`config.mk`:
```
export PLATFORM = ihp-sg13g2
export DESIGN_NAME = digit_pattern_gen
export DESIGN_NICKNAME = d
export VERILOG_FILES = /design/src/rtl/digit_pattern_gen.sv
export SDC_FILE = /design/constraint.sdc
export NUM_CORES = 1
export LEC_CHECK = 0
export BUFFER_PORTS_ARGS = -buffer_cell sg13g2_buf_2
export CAP_MARGIN = 40
export CORE_MARGIN = 25
export CORE_UTILIZATION = 60
export CTS_CLUSTER_SIZE = 4
export DETAILED_ROUTE_END_ITERATION = 7
export PLACE_DENSITY = 0.8
export SETUP_SLACK_MARGIN = 0.2
export SYNTH_ARGS = -nofsm -noshare
export SYNTH_HDL_FRONTEND = slang
export SYNTH_SLANG_ARGS = --single-unit
export TNS_END_PERCENT = 20
```
`constraint.sdc`:
```
create_clock -name clk -period 3.6 [get_ports clk]
set_input_delay 0.54 -clock clk [delete_from_list [all_inputs] [get_ports clk]]
set_output_delay 0.54 -clock clk [all_outputs]
set_load 0.01 [all_outputs]
```
`src/rtl/digit_pattern_gen.sv`:
```
// Multi-digit pattern generator: a prescaled step drives one of 16 pattern modes over N_DIGITS digits.
// Optional per-digit blink output is enabled by defining DIGIT_PATTERN_BLINK_EN.
module digit_pattern_gen #(
    parameter int unsigned N_DIGITS = 6,
    parameter int unsigned DIGIT_W  = 4,
    parameter int unsigned MAX_VAL  = 9,
    parameter int unsigned TICK_DIV = 25000000
) (
    input  logic                          clk,
    input  logic                          rst,
    input  logic                          mode_valid,
    input  logic [3:0]                    mode,
    output logic                          mode_ready,
    input  logic [DIGIT_W-1:0]            load_val,
    output logic [3:0]                    cur_mode,
    output logic [N_DIGITS*DIGIT_W-1:0]   digit_ctrl,
    output logic                          wrap
`ifdef DIGIT_PATTERN_BLINK_EN
    ,
    input  logic [N_DIGITS-1:0]           blink_mask,
    output logic [N_DIGITS-1:0]           digit_blank
`endif
);

    localparam int unsigned CNT_W = (TICK_DIV > 1) ? $clog2(TICK_DIV) : 1;
    localparam int unsigned POS_W = (N_DIGITS > 1) ? $clog2(N_DIGITS) : 1;
    localparam int unsigned HALF  = N_DIGITS / 2;

    localparam logic [DIGIT_W-1:0] MAXV     = DIGIT_W'(MAX_VAL);
    localparam logic [CNT_W-1:0]   CNT_LAST = CNT_W'(TICK_DIV - 1);
    localparam logic [POS_W-1:0]   POS_LAST = POS_W'(N_DIGITS - 1);

    localparam logic [3:0] MODE_HOLD    = 4'd0;
    localparam logic [3:0] MODE_LOAD    = 4'd1;
    localparam logic [3:0] MODE_INC     = 4'd2;
    localparam logic [3:0] MODE_DEC     = 4'd3;
    localparam logic [3:0] MODE_ROTL    = 4'd4;
    localparam logic [3:0] MODE_ROTR    = 4'd5;
    localparam logic [3:0] MODE_COMPL   = 4'd6;
    localparam logic [3:0] MODE_MIRROR  = 4'd7;
    localparam logic [3:0] MODE_CHASE_L = 4'd8;
    localparam logic [3:0] MODE_CHASE_R = 4'd9;

    logic [CNT_W-1:0]   presc;
    logic               step;
    logic               pend_valid;
    logic [3:0]         pend_mode;
    logic [DIGIT_W-1:0] phase;
    logic [POS_W-1:0]   pos;
    logic [DIGIT_W-1:0] val;

    logic [3:0]                  eff_mode;
    logic [DIGIT_W-1:0]          eff_phase;
    logic [POS_W-1:0]            eff_pos;
    logic [POS_W-1:0]            chase_idx;
    logic [N_DIGITS*DIGIT_W-1:0] digit_nxt;
    logic [DIGIT_W-1:0]          phase_nxt;
    logic [POS_W-1:0]            pos_nxt;
    logic [DIGIT_W-1:0]          val_nxt;
    logic                        wrap_nxt;

    // Out-of-range digits behave as MAX_VAL for arithmetic modes
    function automatic logic [DIGIT_W-1:0] clamp_digit(input logic [DIGIT_W-1:0] d);
        return (d > MAXV) ? MAXV : d;
    endfunction

    function automatic logic [DIGIT_W-1:0] inc_digit(input logic [DIGIT_W-1:0] d);
        logic [DIGIT_W-1:0] c;
        c = clamp_digit(d);
        return (c == MAXV) ? '0 : c + DIGIT_W'(1);
    endfunction

    function automatic logic [DIGIT_W-1:0] dec_digit(input logic [DIGIT_W-1:0] d);
        logic [DIGIT_W-1:0] c;
        c = clamp_digit(d);
        return (c == '0) ? MAXV : c - DIGIT_W'(1);
    endfunction

    assign step = (presc == CNT_LAST);

    always_ff @(posedge clk or posedge rst) begin
        if (rst) begin
            presc <= '0;
        end else if (step) begin
            presc <= '0;
        end else begin
            presc <= presc + CNT_W'(1);
        end
    end

    // Accepted requests wait in pend_* until the next step applies them
    always_ff @(posedge clk or posedge rst) begin
        if (rst) begin
            pend_valid <= 1'b0;
            pend_mode  <= '0;
            mode_ready <= 1'b1;
            cur_mode   <= '0;
        end else if (step && pend_valid) begin
            cur_mode   <= pend_mode;
            pend_valid <= 1'b0;
            mode_ready <= 1'b1;
        end else if (mode_valid && mode_ready) begin
            pend_mode  <= mode;
            pend_valid <= 1'b1;
            mode_ready <= 1'b0;
        end
    end

    // A mode switch restarts phase/pos and runs the new mode on the same step
    assign eff_mode  = pend_valid ? pend_mode : cur_mode;
    assign eff_phase = pend_valid ? '0 : phase;
    assign eff_pos   = pend_valid ? '0 : pos;

    always_comb begin
        digit_nxt = digit_ctrl;
        phase_nxt = eff_phase;
        pos_nxt   = eff_pos;
        val_nxt   = val;
        wrap_nxt  = 1'b0;
        chase_idx = (eff_mode == MODE_CHASE_R) ? (POS_LAST - eff_pos) : eff_pos;
        case (eff_mode)
            MODE_HOLD: ;
            MODE_LOAD: begin
                for (int unsigned i = 0; i < N_DIGITS; i++)
                    digit_nxt[i*DIGIT_W +: DIGIT_W] = clamp_digit(load_val);
            end
            MODE_INC: begin
                for (int unsigned i = 0; i < N_DIGITS; i++)
                    digit_nxt[i*DIGIT_W +: DIGIT_W] = inc_digit(digit_ctrl[i*DIGIT_W +: DIGIT_W]);
                wrap_nxt = (clamp_digit(digit_ctrl[DIGIT_W-1:0]) == MAXV);
            end
            MODE_DEC: begin
                for (int unsigned i = 0; i < N_DIGITS; i++)
                    digit_nxt[i*DIGIT_W +: DIGIT_W] = dec_digit(digit_ctrl[i*DIGIT_W +: DIGIT_W]);
                wrap_nxt = (clamp_digit(digit_ctrl[DIGIT_W-1:0]) == '0);
            end
            MODE_ROTL: begin
                for (int unsigned i = 0; i < N_DIGITS; i++)
                    digit_nxt[i*DIGIT_W +: DIGIT_W] =
                        digit_ctrl[((i + N_DIGITS - 1) % N_DIGITS)*DIGIT_W +: DIGIT_W];
            end
            MODE_ROTR: begin
                for (int unsigned i = 0; i < N_DIGITS; i++)
                    digit_nxt[i*DIGIT_W +: DIGIT_W] =
                        digit_ctrl[((i + 1) % N_DIGITS)*DIGIT_W +: DIGIT_W];
            end
            MODE_COMPL: begin
                for (int unsigned i = 0; i < N_DIGITS; i++)
                    digit_nxt[i*DIGIT_W +: DIGIT_W] =
                        MAXV - clamp_digit(digit_ctrl[i*DIGIT_W +: DIGIT_W]);
            end
            MODE_MIRROR: begin
                for (int unsigned i = 0; i < N_DIGITS; i++)
                    digit_nxt[i*DIGIT_W +: DIGIT_W] = (i < HALF) ? eff_phase : (MAXV - eff_phase);
                phase_nxt = (eff_phase == MAXV) ? '0 : eff_phase + DIGIT_W'(1);
                wrap_nxt  = (eff_phase == MAXV);
            end
            MODE_CHASE_L, MODE_CHASE_R: begin
                for (int unsigned i = 0; i < N_DIGITS; i++)
                    if (POS_W'(i) == chase_idx)
                        digit_nxt[i*DIGIT_W +: DIGIT_W] = val;
                if (eff_pos == POS_LAST) begin
                    pos_nxt  = '0;
                    val_nxt  = (val == MAXV) ? '0 : val + DIGIT_W'(1);
                    wrap_nxt = (val == MAXV);
                end else begin
                    pos_nxt = eff_pos + POS_W'(1);
                end
            end
            default: digit_nxt = '0;
        endcase
    end

    always_ff @(posedge clk or posedge rst) begin
        if (rst) begin
            digit_ctrl <= '0;
            phase      <= '0;
            pos        <= '0;
            val        <= '0;
            wrap       <= 1'b0;
        end else begin
            wrap <= step && wrap_nxt;
            if (step) begin
                digit_ctrl <= digit_nxt;
                phase      <= phase_nxt;
                pos        <= pos_nxt;
                val        <= val_nxt;
            end
        end
    end

`ifdef DIGIT_PATTERN_BLINK_EN
    logic blink_flag;

    always_ff @(posedge clk or posedge rst) begin
        if (rst) begin
            blink_flag  <= 1'b0;
            digit_blank <= '0;
        end else begin
            if (step) blink_flag <= ~blink_flag;
            digit_blank <= blink_mask & {N_DIGITS{blink_flag}};
        end
    end
`endif

endmodule

```
==> results_dict.tcl, run 1 <==
set metrics [dict create \
    status "finished, violations left" \
    failed_checks "max-fanout violations" \
    place.gp.congestion 0.519 \
    r2r_cells 11 \
    required_ns 3.83 \
    routedWlPerCell_um 29.0 \
    antenna_found_initial 0 \
    worst_pin_slew_ns 0.575 \
    ir_drop_mv 3.79 \
    metal2_usage 0.262 \
    finClkSkew_ns 0.0128 \
    finalSetupViolations 0 \
    finalPower_mw 1.62 \
    wl_metal2_um 10900 \
    grtUsageTotal 0.0996 \
    finalHoldViolations 0 \
    wl_metal4_um 2400 \
    placed_cells 764 \
    seqCellArea_um2 3480 \
    drc 0 \
    ys_seq_area_frac 0.343 \
    end_kind "register" \
    clockBufferDepth 2 \
    n_fill_cell 894 \
    slowest_delay_ns 0.22 \
    drv_fanout 1 \
    cts.sinks 71 \
    multi_input_area_um2 5740 \
    antenna_left 0 \
    finalMaxSlewViolations 0 \
    layout_min_cycle_time_ns 2.20 \
    layout_common_cells "71 x dfrbpq_1, 71 x buf_1, 60 x nor2_1, 58 x o21ai_1, 53 x nand2_1" \
    num_rows 34 \
    syn_area_um2 10100 \
    drt-pass1-iter-count 5 \
    synth_seq_cells 71 \
    grt_overflow 0 \
    drt_iter0_markers 525 \
    busiest_layer "Metal2" \
    cts-htree-levels 4 \
    cts_buffers 17 \
    grt_first_pass_wirelength_um 36800 \
    cts-root-buf "buf_4" \
    synthToLayoutAreaGrowth_pct 5.53 \
    port_buffers 40 \
    routed_via_density 7.35 \
    synth_cells 734 \
    cts_resized 0 \
    clk_pin_slew_ns 0.03 \
    drive_gt1_frac 0.0810 \
    die_w_um 180 \
    min_path_type "register to register" \
    n_antenna_cell 0 \
    crit_path_top_delay_cell "dfrbpq_1" \
    rsz0062_at_grt "false" \
    hold_depth 1 \
    path_class "register to register" \
    wl_metal3_um 9590 \
    power.leakage_nw 414 \
    final_cells 790 \
    tap_cells 0 \
    fin_crit_sh 0.611 \
    initial_utilization 0.611 \
    yosysWarnings 1 \
    slew_headroom 0.771 \
    vias 5810 \
    ctsHoldBuffers 0 \
    fmax_mhz 455 \
    synth_nets 745 \
    hpwl_um 17800 \
    postCtsSetupRepairBufs 0 \
    max_cap_violations 0 \
    metal4_usage 0.00781 \
    critPathLaunchType "register" \
    tns_ns 0 \
    syn_avg_cell_area_um2 13.8 \
    powerDensity_nw_per_um2 152 \
    cts_tree "done" \
    arrival_ns 2.43 \
    grt_pass1_vias 5452 \
    path_buf_inv 6 \
    core_area_um2 16600 \
    cp_top_family "buffers and inverters" \
    use_metal3 0.143 \
    die-area_um2 32400 \
    io_pins 41 \
    path_cells "buf_1, buf_1, buf_1, buf_1, mux2_1, buf_1, buf_1, mux2_1, a221oi_1, nand2_1, a21o_1" \
    critical_path_depth 11 \
    wirelength_um 22900 \
    synth_cell_types 35 \
    grt_max_degree 17 \
    finalNetCount 794 \
    path_max_fanout 8 \
    die_height_um 180 \
    clk_latency_ns 0.34 \
    cp_common_cell "buf_1" \
]
## flip-flops by register name, summed over array words and instances (netlist names)
name / count
cur_mode: 4
digit_ctrl: 24
mode_ready: 1
pend_mode: 4
pend_valid: 1
phase: 4
pos: 3
presc: 25
val: 4
wrap: 1
## cells in the mapped netlist, drive strengths merged
cell	count	area (µm²)
buf	81	758
nand2	55	406
a21oi	32	290
a21o	16	203
inv	29	158
and3	13	165
xor2	19	276
nand2b	14	127
dfrbpq	71	3480
nand4	19	207
nor4	16	185
or4	3	43.5
nand3	34	308
mux2	26	472
or3	5	63.5
a22oi	34	369
or2	13	118
nor2	62	457
nor3	29	263
nand3b	13	165
xnor2	22	319
and2	20	183
o21ai	58	526
a221oi	17	247
nor2b	25	230
and4	8	116
## final timing paths
kind,start,end,slack (ns)
hold reg to reg,presc[3],presc[3],0.29
setup / recovery,pend_valid,digit_ctrl[9],1.40
hold / removal,presc[3],presc[3],0.29
min in group asynchronous,rst,val[1],0.48
setup reg to reg,pend_valid,digit_ctrl[9],1.40
max in group asynchronous,rst,presc[10],2.35
## power by group
| part | switching [mW] | internal, mW | total (mW) |
|---|---|---|---|
| sequential | 0 | 1.03 | 1.03 |
| clock | 0.232 | 0.342 | 0.575 |
| combinational | 0.0131 | 0.00508 | 0.0183 |
| total | 0.245 | 1.38 | 1.62 |
## final cells by class
class,count,share of cell area
Timing Repair Buffer,111,0.0821
Sequential cell,71,0.325
Clock buffer,17,0.0366
Multi-Input combinational cell,553,0.537
Inverter,29,0.0148
Clock inverter,9,0.00458
## metal layers
layer,part of all wire,up-vias
Metal5,0.00074,-
Metal4,0.10,5
Metal3,0.42,401
Metal2,0.48,2676
Metal1,-,2728
## per-stage QoR
step                      instance area [µm²]  worst slack [ns]  hold WS (ns)   util
after global routing                    10700              1.29         0.304  0.645
after detailed placement                10300              1.49         0.277  0.618
after global placement                  10300              1.56         0.271  0.618
after CTS                               10700              1.47         0.289  0.645
after floorplan                         10100              1.61         0.259      -
final                                   10700              1.40         0.286  0.645
## logic make-up (layout without fill, tap and decap cells)
kind of cell / Yosys count / in the layout / share of synthesized area
buffers and inverters: 110 / 166 / 0.0904
xor gates and xnor gates: 41 / 41 / 0.0587
muxes: 26 / 26 / 0.0465
DFF: 71 / 71 / 0.343
and+or+nand+nor: 329 / 329 / 0.300
AOI/OAI and AO/OA: 157 / 157 / 0.161
No activity file was read; power rests on OpenSTA's default activity.
==> run 2: changes to the inputs <==
Clock period 3.6 ns to 2.1 ns, I/O delays scaled along.
==> results_dict.tcl, run 2 (synthesized netlist as in run 1, its figures left out) <==
set metrics [dict create \
    n_fill_cell 858 \
    ir_drop_mv 16.6 \
    failed_checks "max-fanout violations" \
    antenna_left 0 \
    clk_pin_slew_ns 0.04 \
    seqCellArea_um2 3480 \
    routedWlPerCell_um 29.9 \
    place.gp.congestion 0.565 \
    wl_metal4_um 2690 \
    critical_path_depth 8 \
    drt_iter0_markers 611 \
    wl_metal2_um 11200 \
    initial_utilization 0.611 \
    finalNetCount 803 \
    synthToLayoutAreaGrowth_pct 6.30 \
    arrival_ns 1.98 \
    cp_top_family "compound AO/OA/AOI/OAI gates" \
    cp_common_cell "buf_1" \
    layout_common_cells "76 x buf_1, 71 x dfrbpq_1, 60 x nor2_1, 58 x o21ai_1, 53 x nand2_1" \
    finClkSkew_ns 0.00626 \
    switching_share 0.152 \
    fin_crit_sh 0.837 \
    cts_tree "done" \
    rsz0062_at_grt "false" \
    seq_power_share 0.634 \
    crit_path_top_delay_cell "a221oi_1" \
    layout_min_cycle_time_ns 1.76 \
    end_kind "register" \
    max_cap_violations 0 \
    comb_power_share 0.012 \
    path_max_fanout 8 \
    grt_overflow 0 \
    cts-htree-levels 4 \
    r2r_cells 8 \
    path_buf_inv 3 \
    power.leakage_nw 417 \
    status "finished, violations left" \
    cts_buffers 17 \
    port_buffers 40 \
    placed_cells 770 \
    mostFrequentLayoutCell "buf_1" \
    die-area_um2 32400 \
    wl_metal3_um 9870 \
    r2r-start "pend_valid" \
    worst_pin_slew_ns 0.436 \
    required_ns 2.32 \
    die_w_um 180 \
    finalMaxSlewViolations 0 \
    multi_input_area_um2 5740 \
    routed_via_density 7.42 \
    n_antenna_cell 0 \
    reg_top3 "presc x25, digit_ctrl x24" \
    slew_headroom 0.826 \
    drv_fanout 1 \
    grt_pass1_vias 5463 \
    worstSetupEndpoint "digit_ctrl[13]" \
    drc 0 \
    powerDensity_nw_per_um2 259 \
    antenna_found_initial 0 \
    hpwl_um 18500 \
    cts-root-buf "buf_4" \
    clockBufferDepth 2 \
    io_pins 41 \
    power.switching_mw 0.423 \
    timing.rr.end "digit_ctrl[13]" \
    slowest_delay_ns 0.28 \
    wirelength_um 23900 \
    drt-pass1-iter-count 5 \
    vias 5930 \
    path_class "register to register" \
    largest_register_ffs 25 \
    regMostFlops "presc" \
    num_rows 34 \
    cts.sinks 71 \
    power.share.clock 0.354 \
    path_cells "buf_1, inv_1, a22oi_1, nor4_1, a221oi_1, buf_1, nand3_1, a21o_1" \
    finalSetupViolations 0 \
    tap_cells 0 \
    internal_power_mw 2.36 \
    final_cells 799 \
    fmax_mhz 569 \
    drive_gt1_frac 0.0851 \
    clk_latency_ns 0.34 \
    crit_path_start "pend_valid" \
    finalHoldViolations 0 \
    critPathLaunchType "register" \
    die_height_um 180 \
    grtUsageTotal 0.101 \
    min_path_type "primary input to register" \
    core_area_um2 16600 \
    grt_first_pass_wirelength_um 37500 \
    grt_max_degree 17 \
    r2r_slack_ns 0.34 \
    tns_ns 0 \
]
-- run 2: cell type report --
class	count	share of cell area
repair buffers	120	0.0887
clock buffers	17	0.0364
multi-input cells	553	0.533
inverters	29	0.0146
flip-flops and latches	71	0.323
clock inverters	9	0.00455
-- run 2: what timing repair did --
action / in CTS / in global routing
resized for setup: 0 / 0
setup buffers: 0 / 3
hold buffers: 0 / 0
setup endpoints to repair: 0 / 4
-- run 2: worst register-to-register path, stage by stage (launching register included) --
cell and delay [ns]:
dfrbpq_1 0.23, buf_1 0.15, inv_1 0.18, a22oi_1 0.22, nor4_1 0.08, a221oi_1 0.28
buf_1 0.22, nand3_1 0.13, a21o_1 0.15
-- run 2: metal layers --
layer / up-vias / GRT usage / share of wire
Metal4: 11 / 0.00653 / 0.11
Metal3: 457 / 0.147 / 0.41
Metal2: 2714 / 0.267 / 0.47
Metal1: 2748 / - / -
Metal5: - / 0.000444 / 0.0041
-- run 2: metrics by stage --
stage / cell area (µm²) / total power [mW] / setup WS [ns] / hold slack [ns] / utilization
floorplan: 10100 / 1.80 / 0.339 / 0.259 / -
global placement: 10300 / 1.82 / 0.424 / 0.272 / 0.621
detailed placement: 10300 / 1.82 / 0.352 / 0.275 / 0.621
CTS: 10700 / 2.80 / 0.345 / 0.170 / 0.648
global route: 10800 / 2.86 / 0.234 / 0.157 / 0.649
finish: 10800 / 2.79 / 0.343 / 0.177 / 0.649
-- run 2: worst min-delay path by stage --
| stage | from | to | slack [ns] | cells after the start |
|---|---|---|---|---|
| after global placement | presc[5] | presc[5] | 0.27 | 1 |
| after detailed placement | presc[5] | presc[5] | 0.27 | 1 |
| after global routing | mode[1] | pend_mode[1] | 0.16 | 2 |
| after floorplan | presc[5] | presc[5] | 0.26 | 1 |
| final | mode[0] | pend_mode[0] | 0.18 | 2 |
| after CTS | mode[2] | pend_mode[2] | 0.17 | 2 |
-- run 2: power groups by stage --
stage | logic (mW) | registers [mW] | clock network, mW
finish | 0.0327 | 1.77 | 0.987
global route | 0.0364 | 1.77 | 1.06
floorplan | 0.0140 | 1.79 | 0
CTS | 0.0331 | 1.77 | 0.997
global placement | 0.0323 | 1.78 | 0
detailed placement | 0.0331 | 1.78 | 0
==> run 3: changes to the inputs <==
Settings changed: CORE_UTILIZATION 60 to 56, PLACE_DENSITY 0.8 to 0.79.
Clock period 2.1 ns to 1.45 ns, I/O delays scaled along.
==> results_dict.tcl, run 3 (synthesized netlist as in run 1, its figures left out) <==
set metrics [dict create \
    cp_common_cell "buf_2" \
    die-area_um2 34100 \
    ir_drop_mv 14.0 \
    n_antenna_cell 0 \
    largest_register_ffs 25 \
    busiest_layer "Metal2" \
    hpwl_um 18900 \
    metal4_usage 0.0175 \
    drc 0 \
    num_rows 35 \
    layout_common_cells "131 x buf_1, 83 x buf_2, 58 x o21ai_1, 54 x nor2_1, 50 x dfrbpq_1" \
    cts_tree "done" \
    path_class "register to register" \
    end_kind "register" \
    path_buf_inv 6 \
    drt-pass1-iter-count 5 \
    finalNetCount 927 \
    rsz0062_at_grt "true" \
    arrival_ns 1.67 \
    slew_headroom 0.875 \
    cts_buffers 17 \
    cp_top_family "buffers and inverters" \
    drv_fanout 1 \
    path_cells "buf_8, buf_8, nand3b_1, o21ai_1, buf_2, buf_1, a22oi_1, buf_2, buf_2, nand2b_1, nand3_1, mux2_1" \
    fin_crit_sh 1.00 \
    tap_cells 0 \
    drt_iter0_markers 803 \
    required_ns 1.67 \
    reg_top3 "presc x25, digit_ctrl x24" \
    finalPower_mw 4.06 \
    path_max_fanout 7 \
    io_pins 41 \
    dpl_cell_area_um2 10800 \
    grt_pass1_vias 6003 \
    clk_latency_ns 0.34 \
    grtUsageTotal 0.102 \
    stdcell_area_um2 12500 \
    finClkSkew_ns 0.0104 \
    finalMaxSlewViolations 0 \
    die_height_um 185 \
    wirelength_um 27300 \
    dp_slack_ns -0.109 \
    fmax_mhz 688 \
    core_area_um2 17700 \
    min_path_type "primary input to register" \
    grt_max_degree 17 \
    use_metal3 0.138 \
    max_cap_violations 0 \
    fin_ws_ns -0.00348 \
    routedWlPerCell_um 29.6 \
    drive_gt1_frac 0.237 \
    antenna_found_initial 0 \
    cts-htree-levels 4 \
    initial_utilization 0.572 \
    die_w_um 185 \
    powerDensity_nw_per_um2 325 \
    metal2_usage 0.270 \
    critPathLaunchType "register" \
    finalSetupViolations 1 \
    antenna_left 0 \
    finalHoldViolations 0 \
    crit_path_top_delay_cell "dfrbpq_2" \
    cts-root-buf "buf_4" \
    place.gp.congestion 0.563 \
    power.leakage_nw 415 \
    regMostFlops "presc" \
    tns_ns -0.00348 \
    worst_pin_slew_ns 0.314 \
    grt_first_pass_wirelength_um 40100 \
    failed_checks "max-fanout violations, negative setup slack" \
    slowest_delay_ns 0.22 \
    grt_overflow 0 \
    vias 6643 \
    port_buffers 40 \
    layout_min_cycle_time_ns 1.45 \
    mostFrequentLayoutCell "buf_1" \
    cts.sinks 71 \
    synthToLayoutAreaGrowth_pct 23.2 \
    clockBufferDepth 2 \
    routed_via_density 7.20 \
    status "finished, violations left" \
    clk_pin_slew_ns 0.04 \
]
## run 3: cell count changes in the layout (fill, tap and decap cells not counted), sizes merged
cell and change:
buf +124
## run 3: worst reg2reg max path, stage delays in order (launching register included)
cell and delay (ns):
dfrbpq_2 0.22, buf_8 0.10, buf_8 0.08, nand3b_1 0.05, o21ai_1 0.05, buf_2 0.12
buf_1 0.09, a22oi_1 0.08, buf_2 0.14, buf_2 0.10, nand2b_1 0.08, nand3_1 0.10
mux2_1 0.13
## run 3: worst paths after layout
path,cells after the start,from,to,slack [ns]
min reg2reg,1,presc[3],presc[3],0.28
max reg2reg,12,pend_valid,digit_ctrl[16],-0.003
max,12,pend_valid,digit_ctrl[16],-0.003
max in group asynchronous,4,rst,digit_ctrl[23],0.86
min,2,mode[0],pend_mode[0],0.07
min in group asynchronous,3,rst,val[3],0.28
## run 3: final cells by class
class | count | area, µm²
multi-input combinational | 553 | 6060
clock inverter | 9 | 49.0
sequential | 71 | 3520
clock buffer | 17 | 392
timing repair buffer | 244 | 2320
fill | 825 | 5230
inverter | 29 | 161
## run 3: metal layers
layer,share of wire,vias up,routed length [µm]
Metal3,0.37,633,10200
Metal4,0.16,8,4240
Metal1,-,2996,-
Metal5,0.00095,-,26
Metal2,0.47,3006,12800
## run 3: through the flow
step           hold WS, ns  cells  utilization
2_1_floorplan        0.259    734            -
3_3_place_gp         0.271    832        0.611
3_5_place_dp         0.280    832        0.611
4_1_cts             0.0578    894        0.670
5_1_grt             0.0427    923        0.705
6_report            0.0726    923        0.705
## run 3: timing repair
action                     in CTS  in global routing
setup buffers                  36                 29
hold buffers                    0                  0
gates resized for setup        68                 78
pin swaps                      31                 71
setup endpoints to repair      58                 61
## run 3: report_power, final
| group | total, mW | switching [mW] | internal, mW |
|---|---|---|---|
| clock network | 1.44 | 0.594 | 0.850 |
| logic | 0.0529 | 0.0363 | 0.0165 |
| registers | 2.56 | 0 | 2.56 |
| total | 4.06 | 0.631 | 3.43 |
